## config.mk

```make
export PLATFORM = ihp-sg13g2
export DESIGN_NAME = store_unit
export DESIGN_NICKNAME = d
export VERILOG_FILES = /design/src/rtl/dtcore32_pkg.sv /design/src/rtl/store_fifo.sv /design/src/rtl/store_unit.sv
export SDC_FILE = /design/constraint.sdc
export NUM_CORES = 1
export LEC_CHECK = 0
export ABC_AREA = 1
export BUFFER_PORTS_ARGS = -buffer_cell sg13g2_buf_2
export CORE_MARGIN = 30
export CORE_UTILIZATION = 45
export DETAILED_ROUTE_END_ITERATION = 10
export PLACE_DENSITY = 0.68
export RECOVER_POWER = 50
export SETUP_SLACK_MARGIN = 0.1
export SKIP_LAST_GASP = 1
export SYNTH_ARGS = -nofsm -noshare
export SYNTH_HDL_FRONTEND = slang
export SYNTH_SLANG_ARGS = --single-unit
```

## constraint.sdc

```tcl
create_clock -name clk_i -period 2.4 [get_ports clk_i]
set_input_delay 0.24 -clock clk_i [delete_from_list [all_inputs] [get_ports clk_i]]
set_output_delay 0.24 -clock clk_i [all_outputs]
set_load 0.05 [all_outputs]
```

## src/rtl/dtcore32_pkg.sv

```systemverilog
// dtcore32_pkg
// Shared definitions for the dtcore32 memory stage.
//   SIZE_B / SIZE_H / SIZE_W : bit positions inside the one-hot store size field
//   store_entry_t            : one store-buffer entry (word address, lane data, strobes)
package dtcore32_pkg;

   localparam int SIZE_B = 0;
   localparam int SIZE_H = 1;
   localparam int SIZE_W = 2;

   typedef struct packed {
      logic [31:0] addr;
      logic [31:0] data;
      logic [3:0]  strb;
   } store_entry_t;

endpackage

```

## src/rtl/store_fifo.sv

```systemverilog
// store_fifo
// Generic synchronous FIFO used as the store buffer.
//   clk_i, rst_i    : clock, synchronous active-high reset (clears pointers and storage)
//   push_i          : write push_data_i at the tail (ignored while full)
//   pop_i           : drop the head entry (ignored while empty)
//   head_o          : registered head entry
//   full_o, empty_o : occupancy status
//   entry_valid_o   : per-slot occupancy
//   entry_key_o     : per-slot key field (KEY_W bits starting at KEY_LSB of T)
import dtcore32_pkg::*;

module store_fifo #(
   parameter int  DEPTH   = 2,
   parameter type T       = store_entry_t,
   parameter int  KEY_LSB = 0,
   parameter int  KEY_W   = 1
) (
   input  logic                            clk_i,
   input  logic                            rst_i,
   input  logic                            push_i,
   input  T                                push_data_i,
   input  logic                            pop_i,
   output T                                head_o,
   output logic                            full_o,
   output logic                            empty_o,
   output logic [DEPTH-1:0]                entry_valid_o,
   output logic [DEPTH-1:0][KEY_W-1:0]     entry_key_o
);

   localparam int PW = $clog2(DEPTH);

   T               mem [DEPTH];
   logic [PW-1:0]  wr_ptr;
   logic [PW-1:0]  rd_ptr;
   logic [PW:0]    count;
   logic           push_ok;
   logic           pop_ok;

   assign full_o  = (count == (PW+1)'(DEPTH));
   assign empty_o = (count == '0);
   assign push_ok = push_i & ~full_o;
   assign pop_ok  = pop_i & ~empty_o;
   assign head_o  = mem[rd_ptr];

   // Pointers wrap naturally because DEPTH is a power of two.
   always_ff @(posedge clk_i) begin
      if (rst_i) begin
         wr_ptr <= '0;
         rd_ptr <= '0;
         count  <= '0;
         for (int i = 0; i < DEPTH; i++) begin
            mem[i] <= '0;
         end
      end else begin
         if (push_ok) begin
            mem[wr_ptr] <= push_data_i;
            wr_ptr      <= wr_ptr + PW'(1);
         end
         if (pop_ok) begin
            rd_ptr <= rd_ptr + PW'(1);
         end
         case ({push_ok, pop_ok})
            2'b10:   count <= count + (PW+1)'(1);
            2'b01:   count <= count - (PW+1)'(1);
            default: count <= count;
         endcase
      end
   end

   // A slot is occupied when its distance from the head is below the count.
   for (genvar g = 0; g < DEPTH; g++) begin : g_slot
      assign entry_valid_o[g] = ({1'b0, PW'(g) - rd_ptr} < count);
      assign entry_key_o[g]   = mem[g][KEY_LSB +: KEY_W];
   end

endmodule

```

## src/rtl/store_unit.sv

```systemverilog
// store_unit
// Store path of the MEM stage: alignment check, lane formatting, store buffer
// drain to data memory, fence-empty status and load-after-store hazard detect.
//   clk_i, rst_i            : clock, synchronous active-high reset
//   st_valid_i/st_ready_o   : store request handshake from the pipeline
//   st_addr_i, st_wdata_i   : byte address and unshifted store data
//   store_size_onehot       : [0] byte, [1] half, [2] word (lowest index wins)
//   misaligned_store_o      : combinational trap flag, store is dropped
//   mem_w*                  : buffer head towards data memory (valid/ready)
//   ld_valid_i, ld_addr_i   : load in MEM stage
//   ld_hazard_o             : load word matches a buffered store
//   sb_empty_o              : buffer empty
import dtcore32_pkg::*;

module store_unit #(
   parameter int DEPTH = 2
) (
   input  logic        clk_i,
   input  logic        rst_i,
   input  logic        st_valid_i,
   output logic        st_ready_o,
   input  logic [31:0] st_addr_i,
   input  logic [31:0] st_wdata_i,
   input  logic [2:0]  store_size_onehot,
   output logic        misaligned_store_o,
   output logic        mem_wvalid_o,
   input  logic        mem_wready_i,
   output logic [31:0] mem_waddr_o,
   output logic [31:0] mem_wdata_o,
   output logic [3:0]  mem_wstrb_o,
   input  logic        ld_valid_i,
   input  logic [31:0] ld_addr_i,
   output logic        ld_hazard_o,
   output logic        sb_empty_o
);

   localparam int KEY_W = 30;

   logic [1:0]                  off;
   logic                        size_valid;
   logic                        misaligned;
   logic [3:0]                  fmt_strb;
   logic [31:0]                 fmt_data;
   store_entry_t                push_entry;
   store_entry_t                head;
   logic                        push;
   logic                        pop;
   logic                        full;
   logic                        empty;
   logic                        hit;
   logic [DEPTH-1:0]            entry_valid;
   logic [DEPTH-1:0][KEY_W-1:0] entry_key;
   logic                        unused_ld_off;

   assign off        = st_addr_i[1:0];
   assign size_valid = |store_size_onehot;

   // Lowest set size bit wins; shifting zero-extended data leaves unstrobed lanes at 0.
   always_comb begin
      misaligned = 1'b0;
      fmt_strb   = 4'h0;
      fmt_data   = 32'h0;
      if (store_size_onehot[SIZE_B]) begin
         fmt_strb = 4'h1 << off;
         fmt_data = {24'h0, st_wdata_i[7:0]} << {off, 3'b000};
      end else if (store_size_onehot[SIZE_H]) begin
         misaligned = off[0];
         fmt_strb   = 4'h3 << {off[1], 1'b0};
         fmt_data   = {16'h0, st_wdata_i[15:0]} << {off[1], 4'b0000};
      end else if (store_size_onehot[SIZE_W]) begin
         misaligned = |off;
         fmt_strb   = 4'hf;
         fmt_data   = st_wdata_i;
      end
   end

   always_comb begin
      push_entry      = '0;
      push_entry.addr = {st_addr_i[31:2], 2'b00};
      push_entry.data = fmt_data;
      push_entry.strb = fmt_strb;
   end

   assign misaligned_store_o = st_valid_i & size_valid & misaligned;
   assign st_ready_o         = ~full;
   assign push               = st_valid_i & st_ready_o & size_valid & ~misaligned;
   assign pop                = mem_wvalid_o & mem_wready_i;

   store_fifo #(
      .DEPTH   (DEPTH),
      .T       (store_entry_t),
      .KEY_LSB ($bits(store_entry_t) - KEY_W),
      .KEY_W   (KEY_W)
   ) u_fifo (
      .clk_i         (clk_i),
      .rst_i         (rst_i),
      .push_i        (push),
      .push_data_i   (push_entry),
      .pop_i         (pop),
      .head_o        (head),
      .full_o        (full),
      .empty_o       (empty),
      .entry_valid_o (entry_valid),
      .entry_key_o   (entry_key)
   );

   assign mem_wvalid_o = ~empty;
   assign sb_empty_o   = empty;
   assign mem_waddr_o  = head.addr;
   assign mem_wdata_o  = head.data;
   assign mem_wstrb_o  = head.strb;

   // Hazard looks only at stored entries, so a store pushed this cycle never matches.
   always_comb begin
      hit = 1'b0;
      for (int i = 0; i < DEPTH; i++) begin
         if (entry_valid[i] && (entry_key[i] == ld_addr_i[31:2])) begin
            hit = 1'b1;
         end
      end
   end

   assign ld_hazard_o = ld_valid_i & hit;

   // Byte offset of a load is irrelevant to a word-granular hazard.
   assign unused_ld_off = ^ld_addr_i[1:0];

endmodule

```

## ihp-sg13g2_excerpts/config.mk

```make
# Some lines of ihp-sg13g2/config.mk
# A value set with ?= is a default, which the design's own settings replace.
export DONT_USE_CELLS += \
sg13g2_lgcp_1 \
sg13g2_sighold \
sg13g2_slgcp_1 \
sg13g2_dfrbp_2
export IO_PLACER_V ?= Metal2
export IO_PLACER_H ?= Metal3
export MIN_ROUTING_LAYER    ?= Metal2
export MAX_ROUTING_LAYER    ?= Metal5
```

## ihp-sg13g2_excerpts/tech.lef

```lef
# Some lines of ihp-sg13g2/lef/sg13g2_tech.lef
LAYER Metal2
  TYPE ROUTING ;
  DIRECTION VERTICAL ;
  PITCH 0.48 ;
  WIDTH 0.20 ;
END Metal2
LAYER Metal3
  TYPE ROUTING ;
  DIRECTION HORIZONTAL ;
  PITCH 0.42 ;
  WIDTH 0.20 ;
END Metal3
LAYER Metal4
  TYPE ROUTING ;
  DIRECTION VERTICAL ;
  PITCH 0.48 ;
  WIDTH 0.20 ;
END Metal4
LAYER Metal5
  TYPE ROUTING ;
  DIRECTION HORIZONTAL ;
  PITCH 0.42 ;
  WIDTH 0.20 ;
END Metal5
# Some lines of ihp-sg13g2/lef/sg13g2_stdcell.lef
SITE CoreSite
  CLASS CORE ;
  SIZE 0.48 BY 3.78 ;
END CoreSite
```

## ihp-sg13g2_excerpts/setRC.tcl

```tcl
# Some lines of ihp-sg13g2/setRC.tcl
# kohm/um and pF/um, for estimates until the routed wires are extracted.
set_layer_rc -layer Metal2 -resistance 2.53519E-03 -capacitance 1.69121E-04
set_layer_rc -layer Metal3 -resistance 1.54329E-03 -capacitance 1.82832E-04
set_layer_rc -layer Metal4 -resistance 6.31424E-04 -capacitance 1.66454E-04
set_layer_rc -layer Metal5 -resistance 6.84051E-04 -capacitance 8.57431E-05
set_wire_rc -signal -resistance 2.07259E-03 -capacitance 1.73072E-04
set_wire_rc -clock -resistance 2.48603E-03 -capacitance 1.44812E-04
```

## ihp-sg13g2_excerpts/cells.lib

```liberty
/* Parts of the Liberty data used for synthesis and timing (excerpt, values as in the source).
   Cells: for some kinds of gate, the type with the most total area after synthesis (run 1). Some
   cells of the worst setup path after layout (run 1) are included. Some of that path's arcs have
   their delay table, with only the index points near the path's slews and loads. Where several
   tables fit an arc's edges, the slowest sets its delay; tables that set no delay on this path are
   left out. The other tables are samples, cut to their first index points. Other cells, attributes
   and tables are omitted. */
/* ihp-sg13g2/lib/sg13g2_stdcell_typ_1p20V_25C.lib */
library (sg13g2_stdcell_typ_1p20V_25C) {
  delay_model : table_lookup;
  capacitive_load_unit (1,pf);
  leakage_power_unit : "1pW";
  time_unit : "1ns";
  voltage_unit : "1V";
  input_threshold_pct_fall : 50;
  input_threshold_pct_rise : 50;
  nom_temperature : 25;
  nom_voltage : 1.2;
  output_threshold_pct_fall : 50;
  output_threshold_pct_rise : 50;
  slew_lower_threshold_pct_fall : 20;
  slew_lower_threshold_pct_rise : 20;
  slew_upper_threshold_pct_fall : 80;
  slew_upper_threshold_pct_rise : 80;
  operating_conditions (sg13g2_stdcell_typ_1p20V_25C) {
    process : 1;
    temperature : 25;
    voltage : 1.2;
  }
  lu_table_template (TIMING_DELAY_7x7ds1) {
    variable_1 : input_net_transition;
    variable_2 : total_output_net_capacitance;
  }
  power_lut_template (passive_POWER_7x1ds1) {
    variable_1 : input_transition_time;
  }
  cell (sg13g2_a21oi_1) {
    area : 9.072;
    pin (Y) {
      direction : "output";
      function : "!((A1*A2)+B1)";
      timing () {
        related_pin : "B1";
        timing_sense : negative_unate;
        timing_type : combinational;
        when : "(A1 * !A2)";
        cell_rise (TIMING_DELAY_7x7ds1) {
          index_1 ("0.0186, 0.0966");
          index_2 ("0.001, 0.0234, 0.039");
          values ( \
            "0.0442518, 0.177882, 0.26846", \
            "0.0714742, 0.213119, 0.303945" \
          );
        }
      }
    }
    pin (A1) {
      direction : "input";
      capacitance : 0.00301392;
      rise_capacitance : 0.00298592;
      fall_capacitance : 0.00304192;
    }
    pin (A2) {
      direction : "input";
      capacitance : 0.00304949;
      rise_capacitance : 0.00309582;
      fall_capacitance : 0.00300316;
    }
    pin (B1) {
      direction : "input";
      capacitance : 0.00287829;
      rise_capacitance : 0.0029488;
      fall_capacitance : 0.00280779;
    }
  }
  cell (sg13g2_buf_1) {
    area : 7.2576;
    pin (X) {
      direction : "output";
      function : "A";
      timing () {
        related_pin : "A";
        timing_sense : positive_unate;
        timing_type : combinational;
        cell_fall (TIMING_DELAY_7x7ds1) {
          index_1 ("0.0186, 0.0966, 0.174, 0.3294");
          index_2 ("0.001, 0.0234, 0.039, 0.0648");
          values ( \
            "0.0526983, 0.107891, 0.142774, 0.200168", \
            "0.0854813, 0.142136, 0.177085, 0.234525", \
            "0.105421, 0.163464, 0.198522, 0.256115", \
            "0.132725, 0.194589, 0.229552, 0.287209" \
          );
        }
      }
    }
    pin (A) {
      direction : "input";
      capacitance : 0.00226339;
      rise_capacitance : 0.00229273;
      fall_capacitance : 0.00223405;
    }
  }
  cell (sg13g2_dfrbpq_1) {
    area : 48.9888;
    cell_leakage_power : 510.516;
    pin (Q) {
      direction : "output";
      function : "IQ";
      timing () {
        related_pin : "CLK";
        timing_sense : non_unate;
        timing_type : rising_edge;
        cell_fall (TIMING_DELAY_7x7ds1) {
          index_1 ("0.0186, 0.0966");
          index_2 ("0.0234, 0.039");
          values ( \
            "0.209118, 0.243731", \
            "0.246853, 0.281603" \
          );
        }
      }
    }
    pin (CLK) {
      direction : "input";
      capacitance : 0.00276968;
      rise_capacitance : 0.00296935;
      fall_capacitance : 0.00253673;
      internal_power () {
        rise_power (passive_POWER_7x1ds1) {
          index_1 ("0.0186, 0.0966, 0.174");
          values ( \
            "0.0110468, 0.0106605, 0.0106869" \
          );
        }
      }
    }
    pin (D) {
      direction : "input";
      capacitance : 0.00141962;
      rise_capacitance : 0.00140953;
      fall_capacitance : 0.00142972;
    }
    pin (RESET_B) {
      direction : "input";
      capacitance : 0.00508666;
      rise_capacitance : 0.00509659;
      fall_capacitance : 0.00507838;
    }
    ff (IQ,IQN) {
      clear : "RESET_B'";
      clocked_on : "CLK";
      next_state : "D";
    }
  }
  cell (sg13g2_inv_1) {
    area : 5.4432;
    pin (Y) {
      direction : "output";
      function : "!(A)";
      timing () {
        related_pin : "A";
        timing_sense : negative_unate;
        timing_type : combinational;
        cell_fall (TIMING_DELAY_7x7ds1) {
          index_1 ("0.0966, 0.174, 0.3294, 0.6408");
          index_2 ("0.039, 0.0648");
          values ( \
            "0.155482, 0.21366", \
            "0.196172, 0.259858", \
            "0.259958, 0.33725", \
            "0.355484, 0.457674" \
          );
        }
      }
    }
    pin (A) {
      direction : "input";
      capacitance : 0.00286745;
      rise_capacitance : 0.0029192;
      fall_capacitance : 0.00281571;
    }
  }
  cell (sg13g2_mux2_1) {
    area : 18.144;
    cell_leakage_power : 246.339;
    pin (X) {
      direction : "output";
      function : "(!S*A0)+(S*A1)";
    }
    pin (A0) {
      direction : "input";
      capacitance : 0.00278055;
      rise_capacitance : 0.00282301;
      fall_capacitance : 0.00273808;
    }
    pin (A1) {
      direction : "input";
      capacitance : 0.00288461;
      rise_capacitance : 0.0029269;
      fall_capacitance : 0.00284232;
    }
    pin (S) {
      direction : "input";
      capacitance : 0.00505031;
      rise_capacitance : 0.00509659;
      fall_capacitance : 0.00500403;
    }
  }
  cell (sg13g2_nand2_1) {
    area : 7.2576;
    cell_leakage_power : 81.2456;
    pin (Y) {
      direction : "output";
      function : "!(A*B)";
      timing () {
        related_pin : "B";
        timing_sense : negative_unate;
        timing_type : combinational;
        cell_rise (TIMING_DELAY_7x7ds1) {
          index_1 ("0.0186, 0.0966");
          index_2 ("0.001, 0.0234");
          values ( \
            "0.0264791, 0.090237", \
            "0.0522366, 0.133473" \
          );
        }
      }
    }
    pin (A) {
      direction : "input";
      capacitance : 0.00288593;
      rise_capacitance : 0.00292764;
      fall_capacitance : 0.00284422;
    }
    pin (B) {
      direction : "input";
      capacitance : 0.00297812;
      rise_capacitance : 0.00309603;
      fall_capacitance : 0.0028602;
    }
  }
  cell (sg13g2_nand3_1) {
    area : 9.072;
    pin (Y) {
      direction : "output";
      function : "!(A*B*C)";
      timing () {
        related_pin : "A";
        timing_sense : negative_unate;
        timing_type : combinational;
        cell_rise (TIMING_DELAY_7x7ds1) {
          index_1 ("0.0966, 0.174");
          index_2 ("0.001, 0.0234");
          values ( \
            "0.0492942, 0.132368", \
            "0.0610425, 0.166523" \
          );
        }
      }
    }
    pin (A) {
      direction : "input";
      capacitance : 0.00287977;
      rise_capacitance : 0.00291574;
      fall_capacitance : 0.0028438;
    }
    pin (B) {
      direction : "input";
      capacitance : 0.00300949;
      rise_capacitance : 0.00311491;
      fall_capacitance : 0.00290407;
    }
    pin (C) {
      direction : "input";
      capacitance : 0.00297917;
      rise_capacitance : 0.00310025;
      fall_capacitance : 0.00285809;
    }
  }
  cell (sg13g2_nor2_1) {
    area : 7.2576;
    cell_leakage_power : 82.9235;
    pin (Y) {
      direction : "output";
      function : "!(A+B)";
    }
    pin (A) {
      direction : "input";
      capacitance : 0.00304068;
      rise_capacitance : 0.00301218;
      fall_capacitance : 0.00306918;
    }
    pin (B) {
      direction : "input";
      capacitance : 0.00291906;
      rise_capacitance : 0.00299277;
      fall_capacitance : 0.00284534;
    }
  }
  cell (sg13g2_nor3_1) {
    area : 9.072;
    pin (Y) {
      direction : "output";
      function : "!(A+B+C)";
      timing () {
        related_pin : "C";
        timing_sense : negative_unate;
        timing_type : combinational;
        cell_rise (TIMING_DELAY_7x7ds1) {
          index_1 ("0.0186, 0.0966, 0.174");
          index_2 ("0.001, 0.0234, 0.039");
          values ( \
            "0.05497, 0.255903, 0.392517", \
            "0.079928, 0.28532, 0.42247", \
            "0.0963977, 0.315647, 0.452484" \
          );
        }
      }
    }
    pin (A) {
      direction : "input";
      capacitance : 0.00301098;
      rise_capacitance : 0.00297013;
      fall_capacitance : 0.00305182;
    }
    pin (B) {
      direction : "input";
      capacitance : 0.00302226;
      rise_capacitance : 0.00301265;
      fall_capacitance : 0.00303188;
    }
    pin (C) {
      direction : "input";
      capacitance : 0.00289876;
      rise_capacitance : 0.00297618;
      fall_capacitance : 0.00282134;
    }
  }
  cell (sg13g2_xnor2_1) {
    area : 14.5152;
    cell_leakage_power : 194.767;
    pin (Y) {
      direction : "output";
      function : "!(A^B)";
    }
    pin (A) {
      direction : "input";
      capacitance : 0.00562179;
      rise_capacitance : 0.00565498;
      fall_capacitance : 0.0055886;
    }
    pin (B) {
      direction : "input";
      capacitance : 0.00508831;
      rise_capacitance : 0.00510961;
      fall_capacitance : 0.00506701;
    }
  }
}
```

---- Use of the excerpt's cells after synthesis (run 1) ----
cells by type
  library cell                   number  total area (um^2)
  dfrbpq_1                       137     6711.5
  nand2_1                        398     2888.5
  mux2_1                         47      852.8
  nand3_1                        84      762.0
  nor2_1                         95      689.5
  xnor2_1                        30      435.5
  inv_1                          57      310.3
  buf_1                          33      239.5
  a21oi_1                        14      127.0
  nor3_1                         3       27.2
  types not in the excerpt (16)  120     1438.2
  all cells                      1018    14481.9

---- Slew, load and delay along the final worst setup path (run 1) ----
Loads are pin plus wire capacitance. Wire resistance can move a delay away from a plain table lookup.
launch
  path type ............................... flip-flop to flip-flop
  launch clock arrival .................... 0.3636 ns
arcs
  library cell  arc     edge in and out  input wire delay (ns)  input slew (ns)  fanout  output load (pF)  cell delay (ns)  output arrival (ns)
  dfrbpq_1      CLK->Q  rise->fall       0.0000                 0.0219           6       0.0267            0.2179           0.5815
  nand2_1       B->Y    fall->rise       0.0004                 0.0876           3       0.0213            0.1208           0.7027
  nand2_1       A->Y    rise->fall       0.0004                 0.1066           1       0.0048            0.0744           0.7774
  a21oi_1       B1->Y   fall->rise       0.0000                 0.0534           2       0.0132            0.1308           0.9082
  nand2_1       A->Y    rise->fall       0.0003                 0.1337           5       0.0238            0.1841           1.0926
  nor3_1        C->Y    fall->rise       0.0002                 0.1537           5       0.0218            0.2925           1.3853
  inv_1         A->Y    rise->fall       0.0002                 0.3074           7       0.0423            0.2603           1.6458
  buf_1         A->X    fall->fall       0.0002                 0.1889           6       0.0266            0.1732           1.8192
  buf_1         A->X    fall->fall       0.0006                 0.0899           8       0.0461            0.1894           2.0091
  nand3_1       A->Y    fall->rise       0.0007                 0.1473           1       0.0070            0.0832           2.0930
  nand2_1       A->Y    rise->fall       0.0001                 0.0663           1       0.0056            0.0659           2.1590
at the end point
  data arrival time ....................... 2.1591 ns
  required time ........................... 2.6465 ns
  setup slack ............................. 0.4874 ns

==> results of run 1 <==
[worst max-delay path by stage]
stage	start	to	cells after the start
after detailed placement	store_size_onehot[1]	u_fifo.mem[1][47]$_SDFFCE_PN0P_	11
final	u_fifo.count[1]$_SDFFE_PP0P_	u_fifo.mem[0][10]$_SDFFCE_PN0P_	10
after global routing	u_fifo.count[0]$_SDFFE_PP0P_	u_fifo.mem[0][10]$_SDFFCE_PN0P_	11
after global placement	store_size_onehot[1]	u_fifo.mem[1][47]$_SDFFCE_PN0P_	11
after CTS	flip-flop	mem_wdata_o[28]	4
after floorplan	u_fifo.count[1]$_SDFFE_PP0P_	ld_hazard_o	9
[logic make-up (layout without fill, tap and decap cells)]
| logic type | after synthesis | after routing |
|---|---|---|
| and+or+nand+nor | 599 | 599 |
| buffers and inverters | 123 | 364 |
| DFF | 137 | 137 |
| xor gates and xnor gates | 34 | 34 |
| muxes | 47 | 47 |
| AOI/OAI and AO/OA | 76 | 76 |
| other | 2 | 139 |
[cell usage after synthesis, types with 2 or more instances]
cell,count
buf_1,33
o21ai_1,45
buf_8,17
nor2_1,95
xnor2_1,30
a22oi_1,16
nand3_1,84
inv_2,2
buf_2,10
nand2_1,398
nor2b_1,10
nand2b_1,2
xor2_1,4
nor3_1,3
nor3_2,4
buf_4,4
mux2_1,47
inv_1,57
a21oi_1,14
dfrbpq_1,137
[per-stage QoR]
step | setup WS (ps) | hold WS, ps
4_1_cts | 546.0 | 21.46
3_3_place_gp | 656.2 | 276.3
2_1_floorplan | 990.2 | 264.4
3_5_place_dp | 602.7 | 278.7
6_report | 487.4 | 40.25
5_1_grt | 223.4 | 14.12
[flip-flops by register name (all words and copies together) (netlist names), named ones only]
signal,count
u_fifo.wr_ptr,1
u_fifo.mem,132
u_fifo.count,2
u_fifo.rd_ptr,1
[per-layer routing]
layer | vias to the layer above | routed length (um) | track usage (%)
Metal5 | - | 0 | 0
Metal4 | 0 | 752 | 0.1805
Metal3 | 117 | 16470 | 13.85
Metal2 | 3217 | 19010 | 20.16
Metal1 | 3941 | - | -
[worst register-to-register path: cells and delay by family (launching register included)]
family | cells | stage delay [ps]
buf+inv | 3 | 620
compound gates | 1 | 130
simple gates | 6 | 810
flops | 1 | 220
[final cells by class]
class	instances	area, um^2	share of cell area (%)
Clock buffer	49	1504	8.236
Clock inverter	9	48.99	0.2683
Inverter	59	323.0	1.769
Multi-Input combinational cell	756	6623	36.26
Sequential cell	137	6711	36.75
Tie cell	139	1009	5.524
Timing Repair Buffer	247	2043	11.19
[cell usage in the layout (no fill, tap or decap), drive strengths merged]
cell type / Yosys / routed
nand2: 399 / 399
buf: 64 / 296
dfrbpq: 137 / 137
tiehi: 1 / 137
nor2: 96 / 96
nand3: 84 / 84
inv: 59 / 68
mux2: 47 / 47
o21ai: 45 / 45
xnor2: 30 / 30
a22oi: 16 / 16
a21oi: 15 / 15
nor2b: 10 / 10
nor3: 7 / 7
xor2: 4 / 4
nand2b: 2 / 2
tielo: 1 / 2
and2: 1 / 1
[power breakdown]
part           internal, W  total [W]  switching [W]
clock              0.00198    0.00283       0.000845
combinational     0.000210   0.000644       0.000433
sequential         0.00322    0.00326      0.0000439
total              0.00541    0.00673        0.00132
==> impl_summary.txt, run 1 <==
----------------------------------------------------
[GRT]
  Overall track demand over capacity in global routing ... 8.386%
  Leftover overflow at the end of global routing ... 0
  Largest net degree at the start of global routing ... 17
  Vias in the first global route ... 7675
  First-pass GRT wire length ... 54.57 mm
  Initial antenna violation count ... 0

[Final layout]
  Number of nets at the end of the flow ... 1493
  Post-route cell area ... 18260 um^2
  Core utilization of the finished layout ... 57.41%
  Final Non-Filler Cells ... 1396
  Fraction of layout instances using a drive strength above 1 ... 13.68%
  Layout overhead on the synthesized area ... 26.10%
  Filler cells ... 1859
  Count of inserted antenna diode cells ... 0

[Critical path]
  CP peak stage delay ... 290 ps
  Kind of start point of the critical path ... flip-flop
  Endpoint of the worst register-to-register path ... u_fifo.mem[0][10]$_SDFFCE_PN0P_
  Most frequent CP cell ... nand2_1
  Critical setup path kind ... reg2reg
  Depth of the most critical reg-to-reg path ... 10
  Nature of the critical path endpoint ... flip-flop
  Worst-path fanout max ... 8
  Family of cells with the greatest summed delay on the critical path ... simple AND/OR/NAND/NOR gates
  Launch point of the worst reg-to-reg path ... u_fifo.count[1]$_SDFFE_PP0P_
  CP required ... 2650 ps
  Cells along the critical path ... nand2_1 -> nand2_1 -> a21oi_1 -> nand2_1 -> nor3_1 -> inv_1 -> buf_1 -> buf_1 -> nand3_1 -> nand2_1
  Cell type of the slowest stage on the worst timing path ... nor3_1
  Data arrival time of the critical path ... 2160 ps
  Combined buffer and inverter count along the critical path ... 3
  Worst reg2reg setup slack ... 490 ps

[Logic synthesis]
  Share of cell area taken by muxes after synthesis ... 5.888%
  Post-Synthesis Cell Area ... 14480 um^2
  Combinational family with the most area after synthesis ... simple AND/OR/NAND/NOR gates
  XOR/XNOR Fraction of Synth Area ... 3.408%
  Number of distinct library cell variants in the gate-level netlist after synthesis ... 26
  Dominant cells by area after synthesis ... dfrbpq_1 46%, nand2_1 20%, mux2_1 5.9%, nand3_1 5.3%, nor2_1 4.8%
  Cells after Synth ... 1018
  Mean area per synthesized cell ... 14.23 um^2
  Biggest area consumer among synthesized cells ... dfrbpq_1
  Portion of the post-synthesis area used by sequential elements ... 46.34%
  Main flop type after synthesis ... dfrbpq_1
  Synth top area share ... 46.34%
  Number of synthesized register bits ... 137
  Post-synthesis compound-gate area fraction ... 4.995%
  Area fraction in and, or, nand and nor cells after synthesis ... 31.57%
  Count of synthesis-stage warnings from yosys ... 1

[Power]
  Overall power after layout ... 0.006734 W
  Leakage dissipation ... 929.3 nW
  Power density over cell area ... 368.8 nW/um^2
  Worst VDD drop ... 19.05 mV

[Drt]
  Vias after detailed routing ... 7275
  Pre-Repair DR Iteration Count ... 4
  Number of DRC violations after detailed routing ... 0
  Total detailed-routing wirelength ... 36.23 mm
  Number of vias per cell after detailed routing ... 5.211
  Per-cell routed wire length ... 25.95 um
  First-iteration detailed-routing DRC count ... 381
  Count of nets left with antenna violations after detail routing ... 0

[Run status]
  Outcome ... complete, but fails checks
  Violations in the final reports ... fanout limit

[Floorplan]
  Inserted tap cell count ... 0
  I/O pins ... 177
  Floorplan die area ... 57310 um^2
  Width of the die ... 239.4 um
  Std cell rows ... 47
  Effective utilization at floorplan ... 45.53%
  Core footprint ... 31810 um^2
  Floorplan die height ... 239.4 um

[Clock tree]
  CTS root buf ... buf_8
  Skew-Pair Late Insertion Delay ... 370 ps
  Depth of the CTS H-tree ... 5
  TritonCTS Sinks ... 137
  Cts repair resizes ... 0
  Clock transition at the register clock pins on the worst setup and hold paths after CTS ... 20 ps
  Clock buffers created by TritonCTS ... 49
  Hold buffer count at cts ... 0
  Post-CTS setup buffers ... 0
  Longest Clk Path Bufs ... 3
  CTS tree ... built

[Hold path]
  Hold path start ... rst_i
  Worst Hold Endpoint ... u_fifo.count[0]$_SDFFE_PP0P_
  Hold-critical path depth ... 2
  Worst min-delay path category ... in2reg

[Timing]
  Final setup fails ... 0
  Highest clock rate ... 522.9 MHz
  Max-fanout violation count ... 1
  Setup repair after global routing missed its margin ... false
  Final-layout setup total negative slack ... 0 ps
  Period utilization ... 79.69%
  Transition time of the tightest slew-check pin ... 430.0 ps
  Final period demand of the worst path ... 1913 ps
  Final hold vios ... 0
  Layout Skew ... 6.274 ps
  Max-slew violations ... 0
  Rel. slew slack ... 82.85%

[Placement]
  DP HPWL ... 29.33 mm
  DP Cell Count ... 1338
  Port buffer count ... 172
  Placed cell areas ... 16790 um^2
  Final weighted congestion in routability-driven placement ... 0.5796

[Job]
  Number of maximum-capacitance constraint violations ... 0

----------------------------------------------------
Power figures use the tool's default switching activity.
==> run 2, diff against run 1 <==
--- a/config.mk
+++ b/config.mk
@@ -10,7 +10,7 @@
 export CORE_MARGIN = 30
 export CORE_UTILIZATION = 45
 export DETAILED_ROUTE_END_ITERATION = 10
-export PLACE_DENSITY = 0.68
+export PLACE_DENSITY = 0.71
 export RECOVER_POWER = 50
 export SETUP_SLACK_MARGIN = 0.1
 export SKIP_LAST_GASP = 1
==> constraint.sdc (replaced) <==
create_clock -name clk_i -period 1.6 [get_ports clk_i]
set_input_delay 0.16 -clock clk_i [delete_from_list [all_inputs] [get_ports clk_i]]
set_output_delay 0.16 -clock clk_i [all_outputs]
set_load 0.05 [all_outputs]
==> run 2 against run 1 <==
The run still ends with fanout limit unresolved. Highest routed layer unchanged. Worst setup slack worse by 350 ps. Count of clock-buffer cells in the layout stayed put. Die area stayed put. Global-route usage is 0.15 points higher. Core utilization is 2.8 points higher. Largest cell class unchanged. Critical endpoint is now ld_hazard_o.
==> impl_summary.txt, run 2 (same netlist as run 1, synthesis figures left out) <==
----------------------------------------------------
[Timing]
  Final hold vios ... 0
  Max-fanout violation count ... 1
  Setup repair after global routing missed its margin ... true
  Final setup fails ... 0
  Rel. slew slack ... 88.79%
  Highest clock rate ... 682.6 MHz
  Layout Skew ... 6.223 ps
  Transition time of the tightest slew-check pin ... 281.0 ps
  Max-slew violations ... 0
  Final-layout setup total negative slack ... 0 ps
  Final Hold Slack ... 29.34 ps
  Final period demand of the worst path ... 1465 ps
  Period utilization ... 91.56%

[GRT]
  Largest net degree at the start of global routing ... 17
  First-pass GRT wire length ... 55.31 mm
  Leftover overflow at the end of global routing ... 0
  Initial antenna violation count ... 0
  Overall track demand over capacity in global routing ... 8.535%
  Vias in the first global route ... 7825

[Clock tree]
  CTS tree ... built
  CTS root buf ... buf_8
  TritonCTS Sinks ... 137
  Skew-Pair Late Insertion Delay ... 370 ps
  Clock buffers created by TritonCTS ... 49
  Longest Clk Path Bufs ... 3
  Depth of the CTS H-tree ... 5
  Clock transition at the register clock pins on the worst setup and hold paths after CTS ... 20 ps

[Placement]
  Final weighted congestion in routability-driven placement ... 0.5963
  DP HPWL ... 29.87 mm
  Port buffer count ... 172

[Power]
  Overall power after layout ... 0.01021 W
  Power density over cell area ... 532.9 nW/um^2
  Worst VDD drop ... 19.18 mV
  Leakage dissipation ... 895.8 nW

[Hold path]
  Worst min-delay path category ... in2reg

[Critical path]
  Kind of start point of the critical path ... flip-flop
  Nature of the critical path endpoint ... primary output
  Critical setup path kind ... reg2out
  Cell type of the slowest stage on the worst timing path ... dfrbpq_2
  Family of cells with the greatest summed delay on the critical path ... simple AND/OR/NAND/NOR gates
  Worst-path fanout max ... 6
  Depth of the most critical reg-to-reg path ... 12
  CP required ... 1440 ps
  Endpoint of the worst register-to-register path ... u_fifo.mem[1][38]$_SDFFCE_PN0P_
  Startpoint of the most critical setup path ... u_fifo.count[1]$_SDFFE_PP0P_
  Cells along the critical path ... nor2_2 -> buf_4 -> nor2_1 -> nand2_1 -> nor2_1 -> nand2_1 -> nor2_2 -> nand2_1 -> a21oi_2 -> buf_8
  Launch point of the worst reg-to-reg path ... u_fifo.count[0]$_SDFFE_PP0P_
  CP peak stage delay ... 220 ps
  Worst reg2reg setup slack ... 170 ps
  Data arrival time of the critical path ... 1300 ps
  Termination of the worst setup path ... ld_hazard_o
  Depth of the critical timing path with buffers and inverters included ... 10
  Most frequent CP cell ... nand2_1
  Combined buffer and inverter count along the critical path ... 2

[Floorplan]
  Core footprint ... 31810 um^2
  Floorplan die area ... 57310 um^2
  Floorplan die height ... 239.4 um
  Std cell rows ... 47
  Inserted tap cell count ... 0
  I/O pins ... 177
  Effective utilization at floorplan ... 45.53%
  Width of the die ... 239.4 um

[Final layout]
  Number of nets at the end of the flow ... 1542
  Leading cell type in the layout, fill and taps excluded ... nand2_1
  Registers with the highest flip-flop counts ... u_fifo.mem (132), u_fifo.count (2)
  Layout overhead on the synthesized area ... 32.25%
  Count of inserted antenna diode cells ... 0
  Number of flip-flops under the largest register name ... 132
  Filler cells ... 1784
  Most used cells in the layout excluding fill and tap cells ... 394 x nand2_1, 169 x buf_2, 137 x tiehi, 133 x dfrbpq_1, 90 x nor2_1
  Fraction of layout instances using a drive strength above 1 ... 17.72%
  Biggest register ... u_fifo.mem

[Drt]
  Total detailed-routing wirelength ... 37.07 mm
  First-iteration detailed-routing DRC count ... 337
  Pre-Repair DR Iteration Count ... 4
  Per-cell routed wire length ... 25.66 um
  Count of nets left with antenna violations after detail routing ... 0
  Vias after detailed routing ... 7444
  Number of vias per cell after detailed routing ... 5.152
  Number of DRC violations after detailed routing ... 0

[Run status]
  Violations in the final reports ... fanout limit
  Outcome ... complete, but fails checks

[Job]
  Number of maximum-capacitance constraint violations ... 0

----------------------------------------------------
-- run 2: changes by cell type in the layout (fill, tap and decap cells not counted), moves of 6 or more --
cell,change
nor2_1,-6
dlygate4sd3_1,+31
nor2_2,+6
buf_1,-28
buf_4,+13
buf_2,+31
-- run 2: timing repair --
item | 4_1_cts | 5_1_grt
setup endpoints to repair | 29 | 118
hold buffers | 31 | 0
setup buffers | 3 | 6
pin swaps | 2 | 8
resized for setup | 9 | 39
endpoints found under the hold margin | 61 | 0
-- run 2: cell type report --
class                      instances  area (um^2)  area share, %
tie                              139         1009          5.267
clock inverter                     9        48.99         0.2558
sequential                       137         6719          35.08
timing repair buffer             296         2863          14.95
clock buffer                      49         1504          7.853
inverter                          59        328.4          1.715
multi-input combinational        756         6681          34.88
-- run 2: metrics by stage --
stage	area, um^2	std cells	worst slack (ps)	util (%)
5_1_grt	19150	1445	15.35	60.21
3_5_place_dp	16890	1347	115.9	53.10
3_3_place_gp	16890	1347	145.3	53.10
4_1_cts	19000	1439	29.88	59.75
6_report	19150	1445	135.0	60.21
2_1_floorplan	15480	1155	270.2	-
-- run 2: layer usage --
layer	wire [um]	vias to the layer above	global-route usage (%)
Metal2	18790	3298	20.09
Metal3	17490	116	14.51
Metal4	796	0	0.09777
Metal1	-	4030	-
Metal5	0	-	0
-- run 2: report_power, final --
part	internal [W]	total [W]	switching, W
clock network	0.00298	0.00425	0.00127
registers	0.00482	0.00489	0.0000677
logic	0.000394	0.00107	0.000674
total	0.00820	0.0102	0.00201
-- run 2: worst min-delay path by stage --
stage | startpoint | to | slack [ps] | cells past startpoint
3_3_place_gp | u_fifo.mem[1][9]$_SDFFCE_PN0P_ | u_fifo.mem[1][9]$_SDFFCE_PN0P_ | 280 | 2
2_1_floorplan | st_addr_i[2] | u_fifo.mem[0][36]$_SDFFCE_PN0P_ | 260 | 2
4_1_cts | st_wdata_i[3] | u_fifo.mem[0][7]$_SDFFCE_PN0P_ | 9 | 3
3_5_place_dp | u_fifo.mem[1][10]$_SDFFCE_PN0P_ | u_fifo.mem[1][10]$_SDFFCE_PN0P_ | 280 | 2
5_1_grt | st_wdata_i[7] | u_fifo.mem[1][11]$_SDFFCE_PN0P_ | 10 | 3
6_report | st_wdata_i[0] | u_fifo.mem[0][4]$_SDFFCE_PN0P_ | 30 | 3
-- run 2: worst register-to-register path: cells and delay by family, from the launching register on --
kind / cells / stage delay [ps]
compound gates: 1 / 70
buf+inv: 4 / 380
flops: 1 / 190
simple gates: 7 / 680
==> run 3, diff against run 2 <==
--- a/config.mk
+++ b/config.mk
@@ -7,10 +7,12 @@
 export LEC_CHECK = 0
 export ABC_AREA = 1
 export BUFFER_PORTS_ARGS = -buffer_cell sg13g2_buf_2
+export CELL_PAD_IN_SITES_DETAIL_PLACEMENT = 1
+export CELL_PAD_IN_SITES_GLOBAL_PLACEMENT = 1
 export CORE_MARGIN = 30
-export CORE_UTILIZATION = 45
+export CORE_UTILIZATION = 39
 export DETAILED_ROUTE_END_ITERATION = 10
-export PLACE_DENSITY = 0.71
+export PLACE_DENSITY_LB_ADDON = 0.1
 export RECOVER_POWER = 50
 export SETUP_SLACK_MARGIN = 0.1
 export SKIP_LAST_GASP = 1
==> run 3 against run 2 <==
The flow still finishes with violations (fanout limit). Sequential cell count stayed put. Sequential share of layout area hardly changed. Design area about the same. Via count increased by 0.94%. Global-route usage decreased by 0.20 points. Wire length increased by 10%. Sequential power barely moved. Clock power about the same. Worst hold slack improved by 1.5 ps. Critical endpoint is now u_fifo.mem[0][63]$_SDFFCE_PN0P_. Largest power group unchanged. Highest routed layer unchanged.
==> impl_summary.txt, run 3 (same netlist as run 1, synthesis figures left out) <==
----------------------------------------------------
[Critical path]
  Worst-path fanout max ... 6
  Cells along the critical path ... inv_1 -> nand2_1 -> nand2_1 -> a21oi_1 -> nand2_1 -> nor3_2 -> buf_1 -> buf_1 -> buf_1 -> nand2_1 -> nand2_1
  Data arrival time of the critical path ... 1780 ps
  Most frequent CP cell ... nand2_1
  Cell type of the slowest stage on the worst timing path ... buf_1
  Nature of the critical path endpoint ... flip-flop
  CP required ... 1850 ps
  CP peak stage delay ... 200 ps
  Kind of start point of the critical path ... flip-flop
  Critical setup path kind ... reg2reg

[Final layout]
  Most used cells in the layout excluding fill and tap cells ... 396 x nand2_1, 179 x buf_2, 137 x tiehi, 133 x dfrbpq_1, 93 x nor2_1
  Biggest register ... u_fifo.mem
  Layout overhead on the synthesized area ... 32.35%
  Number of flip-flops under the largest register name ... 132
  Filler cells ... 2597
  Post-route cell area ... 19170 um^2
  Count of inserted antenna diode cells ... 0
  Number of nets at the end of the flow ... 1547
  Final Non-Filler Cells ... 1450
  Registers with the highest flip-flop counts ... u_fifo.mem (132), u_fifo.count (2)
  Fraction of layout instances using a drive strength above 1 ... 17.52%
  Leading cell type in the layout, fill and taps excluded ... nand2_1

[GRT]
  Metal2 Resource Use GR ... 20.78%
  Grt peak-use layer ... Metal2
  Overall track demand over capacity in global routing ... 8.334%
  Grt Metal3 use ... 13.32%
  First-pass GRT wire length ... 60.41 mm
  Routing usage on Metal4 ... 0%
  Vias in the first global route ... 8224
  Leftover overflow at the end of global routing ... 0
  Initial antenna violation count ... 0
  Largest net degree at the start of global routing ... 17

[Hold path]
  Worst min-delay path category ... in2reg

[Floorplan]
  Inserted tap cell count ... 0
  Effective utilization at floorplan ... 39.91%
  I/O pins ... 177
  Width of the die ... 252.7 um
  Core footprint ... 36290 um^2
  Std cell rows ... 50
  Floorplan die area ... 63860 um^2
  Floorplan die height ... 252.7 um

[Clock tree]
  CTS tree ... built
  Clock transition at the register clock pins on the worst setup and hold paths after CTS ... 30 ps
  Longest Clk Path Bufs ... 3
  Depth of the CTS H-tree ... 5
  Clock buffers created by TritonCTS ... 49
  Skew-Pair Late Insertion Delay ... 370 ps
  TritonCTS Sinks ... 137
  CTS root buf ... buf_8

[Drt]
  Pre-Repair DR Iteration Count ... 4
  Number of DRC violations after detailed routing ... 0
  First-iteration detailed-routing DRC count ... 340
  Number of vias per cell after detailed routing ... 5.182
  Vias after detailed routing ... 7514
  Total detailed-routing wirelength ... 40.88 mm
  Per-cell routed wire length ... 28.19 um
  Count of nets left with antenna violations after detail routing ... 0

[Timing]
  Transition time of the tightest slew-check pin ... 381.9 ps
  Highest clock rate ... 655.8 MHz
  Layout Skew ... 7.404 ps
  Final hold vios ... 0
  Final period demand of the worst path ... 1525 ps
  Rel. slew slack ... 84.77%
  Max-slew violations ... 0
  Max-fanout violation count ... 1
  Final setup fails ... 0
  Setup repair after global routing missed its margin ... true
  Period utilization ... 95.30%
  Worst Slack Setup Final ... 75.13 ps

[Placement]
  DP Cell Count ... 1353
  DP HPWL ... 33.02 mm
  Pre-CTS setup slack ... 126.8 ps
  Port buffer count ... 172
  Placed cell areas ... 17000 um^2
  Final weighted congestion in routability-driven placement ... 0.5709

[Job]
  Number of maximum-capacitance constraint violations ... 0

[Power]
  Overall power after layout ... 0.01025 W
  Flop pwr share ... 47.7%
  Switching power ... 0.002055 W
  Clock network power share ... 41.7%
  Worst VDD drop ... 39.05 mV
  Power density over cell area ... 534.9 nW/um^2
  Switching Share ... 20.04%
  Leakage dissipation ... 1039 nW
  Proportion of power drawn by combinational gates ... 10.6%
  Internal Dissipation ... 0.008197 W

[Run status]
  Violations in the final reports ... fanout limit
  Outcome ... complete, but fails checks

----------------------------------------------------
==> run 3: routing by layer <==
layer	wire [um]	share of wire (%)	up-vias
Metal5	0	0	-
Metal4	425	1.0	0
Metal3	17980	44	62
Metal2	22480	55	3403
Metal1	-	-	4049
==> run 3: final cells by class <==
type	count	area, um^2	share of cell area, %
clock inverters	9	48.99	0.2556
tie cells	139	1009	5.263
flip-flops and latches	137	6719	35.05
inverters	59	328.4	1.713
multi-input cells	756	6657	34.73
repair buffers	301	2901	15.14
clock buffers	49	1504	7.847
==> run 3: metrics by stage <==
step | hold WS (ps) | util [%] | TNS, ps
finish | 30.86 | 52.82 | 0
global route | 12.63 | 52.82 | -448.0
CTS | 11.15 | 52.66 | 0
detailed placement | 281.1 | 46.84 | 0
global placement | 274.9 | 46.84 | 0
floorplan | 262.8 | - | 0
==> run 3: power by group through the flow <==
stage | clock (W) | combinational (W) | sequential (W)
after detailed placement | 0 | 0.00103 | 0.00493
after floorplan | 0 | 0.000675 | 0.00490
final | 0.00427 | 0.00109 | 0.00489
after CTS | 0.00433 | 0.00109 | 0.00489
after global placement | 0 | 0.00102 | 0.00492
after global routing | 0.00451 | 0.00119 | 0.00490
==> run 3: critical path: cells and delay by family (launching register included) <==
family                 cells  cell delay [ps]
and+or+nand+nor            6              630
buffers and inverters      4              500
DFF                        1              180
AOI/OAI and AO/OA          1              100
==> run 3: timing repair <==
| item | in CTS | in global routing |
|---|---|---|
| setup endpoints to repair | 28 | 114 |
| endpoints found under the hold margin | 61 | 0 |
| hold buffers | 31 | 0 |
| setup buffers | 2 | 6 |
| pin swaps | 5 | 11 |
| resized for setup | 10 | 21 |
==> run 3: path summary, 6_finish.rpt <==
| kind | startpoint | endpoint | slack [ps] | cells after the start |
|---|---|---|---|---|
| hold / removal | st_wdata_i[7] | u_fifo.mem[0][11]$_SDFFCE_PN0P_ | 30 | 3 |
| hold reg to reg | u_fifo.mem[1][3]$_SDFFCE_PN0P_ | u_fifo.mem[1][3]$_SDFFCE_PN0P_ | 280 | 2 |
| setup reg to reg | u_fifo.count[0]$_SDFFE_PP0P_ | u_fifo.mem[0][63]$_SDFFCE_PN0P_ | 80 | 11 |
| setup / recovery | u_fifo.count[0]$_SDFFE_PP0P_ | u_fifo.mem[0][63]$_SDFFCE_PN0P_ | 80 | 11 |
